===== config.mk =====
export PLATFORM = ihp-sg13g2
export DESIGN_NAME = pred_lt_3
export DESIGN_NICKNAME = d
export VERILOG_FILES = /design/src/rtl/pred_lt_3.sv
export SDC_FILE = /design/constraint.sdc
export NUM_CORES = 1
export LEC_CHECK = 0
export BUFFER_PORTS_ARGS = -buffer_cell sg13g2_buf_2
export CAP_MARGIN = 20
export CORE_ASPECT_RATIO = 0.8
export CORE_UTILIZATION = 50
export DETAILED_ROUTE_END_ITERATION = 10
export GPL_TIMING_DRIVEN = 0
export PLACE_DENSITY = 0.8
export REMOVE_ABC_BUFFERS = 1
export SLEW_MARGIN = 20
export SYNTH_ARGS = -nofsm -noshare
export SYNTH_HDL_FRONTEND = slang
export SYNTH_SLANG_ARGS = --single-unit

===== constraint.sdc =====
create_clock -name clk -period 3.2 [get_ports clk]
set_input_delay 0.64 -clock clk [delete_from_list [all_inputs] [get_ports clk]]
set_output_delay 0.64 -clock clk [all_outputs]
set_load 0.005 [all_outputs]

===== src/rtl/pred_lt_3.sv =====
// Long-term (adaptive-codebook) predictor with 1/3 resolution. It interpolates past
// excitation with the inter_3l filter and writes the new excitation back in place.
module pred_lt_3 #(
  parameter int L_INTER10 = 10,
  parameter int UP_SAMP   = 3
) (
  input  logic        clk,
  input  logic        reset,
  input  logic        start,
  input  logic [11:0] exc,
  input  logic [15:0] T0,
  input  logic [15:0] frac,
  input  logic [15:0] L_subfr,
  input  logic [11:0] inter_3l,
  input  logic [31:0] L_macIn,
  input  logic [31:0] L_addIn,
  input  logic [31:0] FSMdataInScratch,
  input  logic [31:0] FSMdataInConstant,
  output logic [15:0] L_macOutA,
  output logic [15:0] L_macOutB,
  output logic [31:0] L_macOutC,
  output logic [31:0] L_addOutA,
  output logic [31:0] L_addOutB,
  output logic [11:0] FSMreadAddrScratch,
  output logic [11:0] FSMreadAddrConstant,
  output logic [11:0] FSMwriteAddrScratch,
  output logic [31:0] FSMwriteDataScratch,
  output logic        FSMwriteEnScratch,
  output logic        done
);

  typedef enum logic [3:0] {
    S_IDLE, S_INIT, S_RD1, S_MAC1, S_RD2, S_MAC2, S_RND, S_WR, S_DONE
  } state_t;

  localparam logic [3:0]  LAST_TAP = 4'(L_INTER10 - 1);
  localparam logic [11:0] STRIDE   = 12'(UP_SAMP);

  state_t      r_state, w_next;
  logic [1:0]  r_f;
  logic [11:0] r_base, r_exc, r_tab;
  logic [15:0] r_len, r_j;
  logic [3:0]  r_i;
  logic [31:0] r_s;
  logic [15:0] r_r;

  logic [15:0] w_nfrac;
  logic        w_fneg;
  logic [1:0]  w_f_init;
  logic [11:0] w_base_init, w_i3, w_j12, w_f12;
  logic        w_unused_bits;

  // The fraction is negated; a negative result borrows one whole sample from the base.
  assign w_nfrac     = 16'd0 - frac;
  assign w_fneg      = w_nfrac[15];
  assign w_f_init    = w_fneg ? 2'(w_nfrac + 16'd3) : w_nfrac[1:0];
  assign w_base_init = exc - T0[11:0] - {11'd0, w_fneg};

  assign w_i3  = {8'd0, r_i} * STRIDE;
  assign w_j12 = r_j[11:0];
  assign w_f12 = {10'd0, r_f};

  assign w_unused_bits = ^{T0[15:12], w_nfrac[14:2], L_addIn[15:0],
                           FSMdataInScratch[31:16], FSMdataInConstant[31:16]};

  // NOTE: sequential state uses non-blocking assignments so every register samples
  // pre-edge values; blocking here would create order-dependent simulation races.
  always_ff @(posedge clk or negedge reset) begin
    if (!reset) r_state <= S_IDLE;
    else        r_state <= w_next;
  end

  // NOTE: every output gets a default before the case, so no path leaves a
  // signal unassigned and no latch is inferred.
  always_comb begin
    w_next              = r_state;
    L_macOutA           = '0;
    L_macOutB           = '0;
    L_macOutC           = '0;
    L_addOutA           = '0;
    L_addOutB           = '0;
    FSMreadAddrScratch  = '0;
    FSMreadAddrConstant = '0;
    FSMwriteAddrScratch = '0;
    FSMwriteDataScratch = '0;
    FSMwriteEnScratch   = 1'b0;
    done                = 1'b0;
    case (r_state)
      S_IDLE: if (start) w_next = S_INIT;
      S_INIT: w_next = (L_subfr == 16'd0) ? S_DONE : S_RD1;
      S_RD1: begin
        FSMreadAddrScratch  = r_base + w_j12 - {8'd0, r_i};
        FSMreadAddrConstant = r_tab + w_f12 + w_i3;
        w_next              = S_MAC1;
      end
      S_MAC1, S_MAC2: begin
        L_macOutA = FSMdataInScratch[15:0];
        L_macOutB = FSMdataInConstant[15:0];
        L_macOutC = r_s;
        if (r_state == S_MAC1)    w_next = S_RD2;
        else if (r_i == LAST_TAP) w_next = S_RND;
        else                      w_next = S_RD1;
      end
      S_RD2: begin
        FSMreadAddrScratch  = r_base + w_j12 + 12'd1 + {8'd0, r_i};
        FSMreadAddrConstant = r_tab + (STRIDE - w_f12) + w_i3;
        w_next              = S_MAC2;
      end
      S_RND: begin
        L_addOutA = r_s;
        L_addOutB = 32'h0000_8000;
        w_next    = S_WR;
      end
      S_WR: begin
        FSMwriteEnScratch   = 1'b1;
        FSMwriteAddrScratch = r_exc + w_j12;
        FSMwriteDataScratch = {{16{r_r[15]}}, r_r};
        w_next              = (r_j + 16'd1 == r_len) ? S_DONE : S_RD1;
      end
      S_DONE: begin
        done   = 1'b1;
        w_next = S_IDLE;
      end
      default: w_next = S_IDLE;
    endcase
  end

  always_ff @(posedge clk or negedge reset) begin
    if (!reset) begin
      r_f    <= '0;
      r_base <= '0;
      r_exc  <= '0;
      r_tab  <= '0;
      r_len  <= '0;
      r_j    <= '0;
      r_i    <= '0;
      r_s    <= '0;
      r_r    <= '0;
    end else begin
      case (r_state)
        S_INIT: begin
          r_f    <= w_f_init;
          r_base <= w_base_init;
          r_exc  <= exc;
          r_tab  <= inter_3l;
          r_len  <= L_subfr;
          r_j    <= '0;
          r_i    <= '0;
          r_s    <= '0;
        end
        S_MAC1: r_s <= L_macIn;
        S_MAC2: begin
          r_s <= L_macIn;
          r_i <= (r_i == LAST_TAP) ? 4'd0 : r_i + 4'd1;
        end
        S_RND: r_r <= L_addIn[31:16];
        S_WR: begin
          r_s <= '0;
          r_i <= '0;
          r_j <= r_j + 16'd1;
        end
        default: ;
      endcase
    end
  end

endmodule


==> results.tsv <==
metric	value	unit
outcome	finished with violations	
violations	max-fanout violations	
hold_depth	1	
dp_hpwl	36000	µm
track_usage	11.71	%
die_y	201.7	µm
grt_max_degree	17	
worst_ep_required_time	2.56	ns
num_rows	43	
cts.reportedPaths.clkPinSlew	0.02	ns
cp_top_family	simple AND/OR/NAND/NOR gates	
grt_pass1_wl	67970	µm
p_int	0.006056	W
arrival	2.51	ns
rsz0062_at_grt	yes	
nets	1888	
power_leakage	886.4	nW
vias	9953	
antenna_found_initial	0	
yosys_most_used_dff	dfrbpq_1	
detail_route.iter0.violations	565	
first_pass_iters	5	
synth.area.top_cells	dfrbpq_1, xnor2_1, o21ai_1, and2_1, buf_1	
fmax	317.0	MHz
yosys.area.top_type	dfrbpq_1	
yosysSeqAreaShare	35.55	%
finalCritPeriodShare	98.57	%
cts.sink_count	126	
synth.most_common_cell	buf_1	
setup_violations	0	
worst-path-max-fanout	7	
netlist_area	0.01736	mm²
path_depth	15	
clock_tree.root_cell	buf_8	
synthTopCellsByCount	buf_1, o21ai_1, and2_1, dfrbpq_1, nand2_1	
hold_violations	0	
synth_top_area_share	35.55	%
power.switching	0.002817	W
clk_latency	0.36	ns
worst-setup-path-type	reg2out	
tns	0	ns
syn_avg_cell_area	13.63	µm²
cts_buffer_depth	3	
switching_share	31.74	%
min_period	3.154	ns
grtUsagemetal4	0.06081	%
worst_slew_pin_slew	0.4981	ns
p_clk_share	23.8	%
overflow	0	
ant_nets	0	
slew_violations	0	
use_metal2	29.28	%
whs	0.3163	ns
pin_count	401	
coreArea	0.03378	mm²
dieArea	0.04908	mm²
slowest_stage	nor4_2	
path_buf_inv	3	
hp-class	reg2reg	
totalPowerFinal	0.008873	W
grt_use_metal3	18.43	%
dieWidth	243.4	µm
ys_ff_latch	126	
p_per_area	401.7	mW/mm²
comb_power_share	38.2	%
cts_buffers	49	
initial_core_util	51.40	%
io_buffers	317	
tap_cells	0	
finalClockSkew	0.006785	ns
drive_gt1_share	24.51	%
totalWireLength	45340	µm
fin_cells	1685	
grt.busiest_layer	Metal2	
reg2reg_depth	12	
placed_cell_area	0.02017	mm²
synth-warning-count	1	
drv_fanout	1	
htree_levels	5	
first_global_vias	9678	
cp_common_cell	nand4_1	
cp_cell_sequence	buf_8 > and3_2 > a21oi_2 > a221oi_1 > o21ai_1 > nand4_1 > nand4_1 > buf_4 > o21ai_1 > nand4_1 > nor4_2 > nor3_2 > o21ai_1 > nand4_1 > buf_2	
start_kind	register	
syn_inst	1274	
peakVddDrop	0.01209	V
synthDistinctLibCells	38	
postCtsHoldBufs	0	
cp-end-kind	primary output	
route.detailed.drc	0	
cts_tree	done	
area_growth	27.22	%
viasPerCell	5.907	
final_cell_area	0.02209	mm²
place_inst	1598	
cap_violations	0	
gp_congestion	0.6324	
critPathMaxStageDelay	0.27	ns
max_slew_margin	80.13	%
diodes	0	
seqPwrFrac	38.0	%
avgRoutedWirePerCell	26.91	µm
==> placed cells by master (no fill, tap or decap), types with 9 or more instances in the layout <==
master / instances
nor3_1: 31
a21oi_1: 49
tielo: 31
a21o_1: 20
buf_1: 144
buf_2: 331
o21ai_1: 131
inv_1: 87
nand4_1: 19
nand2b_1: 27
nor2b_1: 19
xnor2_1: 85
buf_16: 16
a221oi_1: 9
and2_1: 126
mux2_1: 50
nand3_1: 30
a22oi_1: 55
dfrbpq_1: 124
nand2_1: 95
nor2_1: 67
nor4_1: 12
xor2_1: 32
buf_8: 35
==> layout make-up <==
cell class | instances | area, µm²
timing repair buffer | 481 | 4153
multi-input combinational | 909 | 9544
inverter | 87 | 477.2
clock inverter | 2 | 10.89
tie | 31 | 225.0
clock buffer | 49 | 1504
sequential | 126 | 6176
fill | 1722 | 11690
==> metrics by stage <==
stage,worst slack [ns],utilization (%)
2_1_floorplan,-0.6753,-
3_3_place_gp,-2.841,56.95
3_5_place_dp,0.05922,59.70
4_1_cts,0.003095,64.41
5_1_grt,-0.1543,65.39
6_report,0.04585,65.39
==> state kept, by name (all words and copies together), names as in the netlist <==
name / count
r_exc: 12
r_base: 12
r_len: 16
r_j: 16
r_s: 32
r_tab: 12
r_i: 4
r_f: 2
r_r: 16
r_state: 4
==> final timing paths <==
check | slack (ns) | to | from
max | 0.05 | FSMreadAddrScratch[11] | r_j[0]$_DFFE_PN0P_
min | 0.32 | r_r[11]$_DFFE_PN0P_ | r_r[11]$_DFFE_PN0P_
max reg2reg | 0.41 | r_state[3]$_DFFE_PN0P_ | r_j[1]$_DFFE_PN0P_
min reg2reg | 0.32 | r_r[11]$_DFFE_PN0P_ | r_r[11]$_DFFE_PN0P_
max in group asynchronous | 1.76 | r_s[24]$_DFFE_PN0P_ | reset
min in group asynchronous | 0.68 | r_state[3]$_DFFE_PN0P_ | reset
==> cell families (layout without fill, tap and decap cells) <==
family | Yosys count | after routing | share of synthesized area, %
other | 1 | 31 | 0.04180
buffers and inverters | 238 | 619 | 9.761
multiplexers | 50 | 50 | 5.225
XOR/XNOR | 117 | 117 | 9.782
flip-flops | 126 | 126 | 35.55
AO/OA/AOI/OAI | 273 | 273 | 15.65
AND/OR/NAND/NOR | 469 | 469 | 23.98
==> timing repair <==
action,CTS,global route
pin swaps,6,23
gates resized for setup,9,29
cloned,0,0
endpoints found under the setup margin,17,24
setup buffers,6,32
==> power by group through the flow <==
| stage | registers, W | clock network, W | logic, W |
|---|---|---|---|
| floorplan | 0.00331 | 0 | 0.00215 |
| global placement | 0.00343 | 0 | 0.00306 |
| detailed placement | 0.00336 | 0 | 0.00325 |
| CTS | 0.00336 | 0.00212 | 0.00329 |
| global route | 0.00343 | 0.00220 | 0.00373 |
| finish | 0.00337 | 0.00211 | 0.00339 |
==> per-layer routing <==
metal,up-vias,share of wire (%),wire length [µm]
Metal5,-,0.068,31
Metal4,4,3.7,1689
Metal3,298,42,19160
Metal2,4559,54,24460
Metal1,5092,-,-
Power figures use the tool's default switching activity.
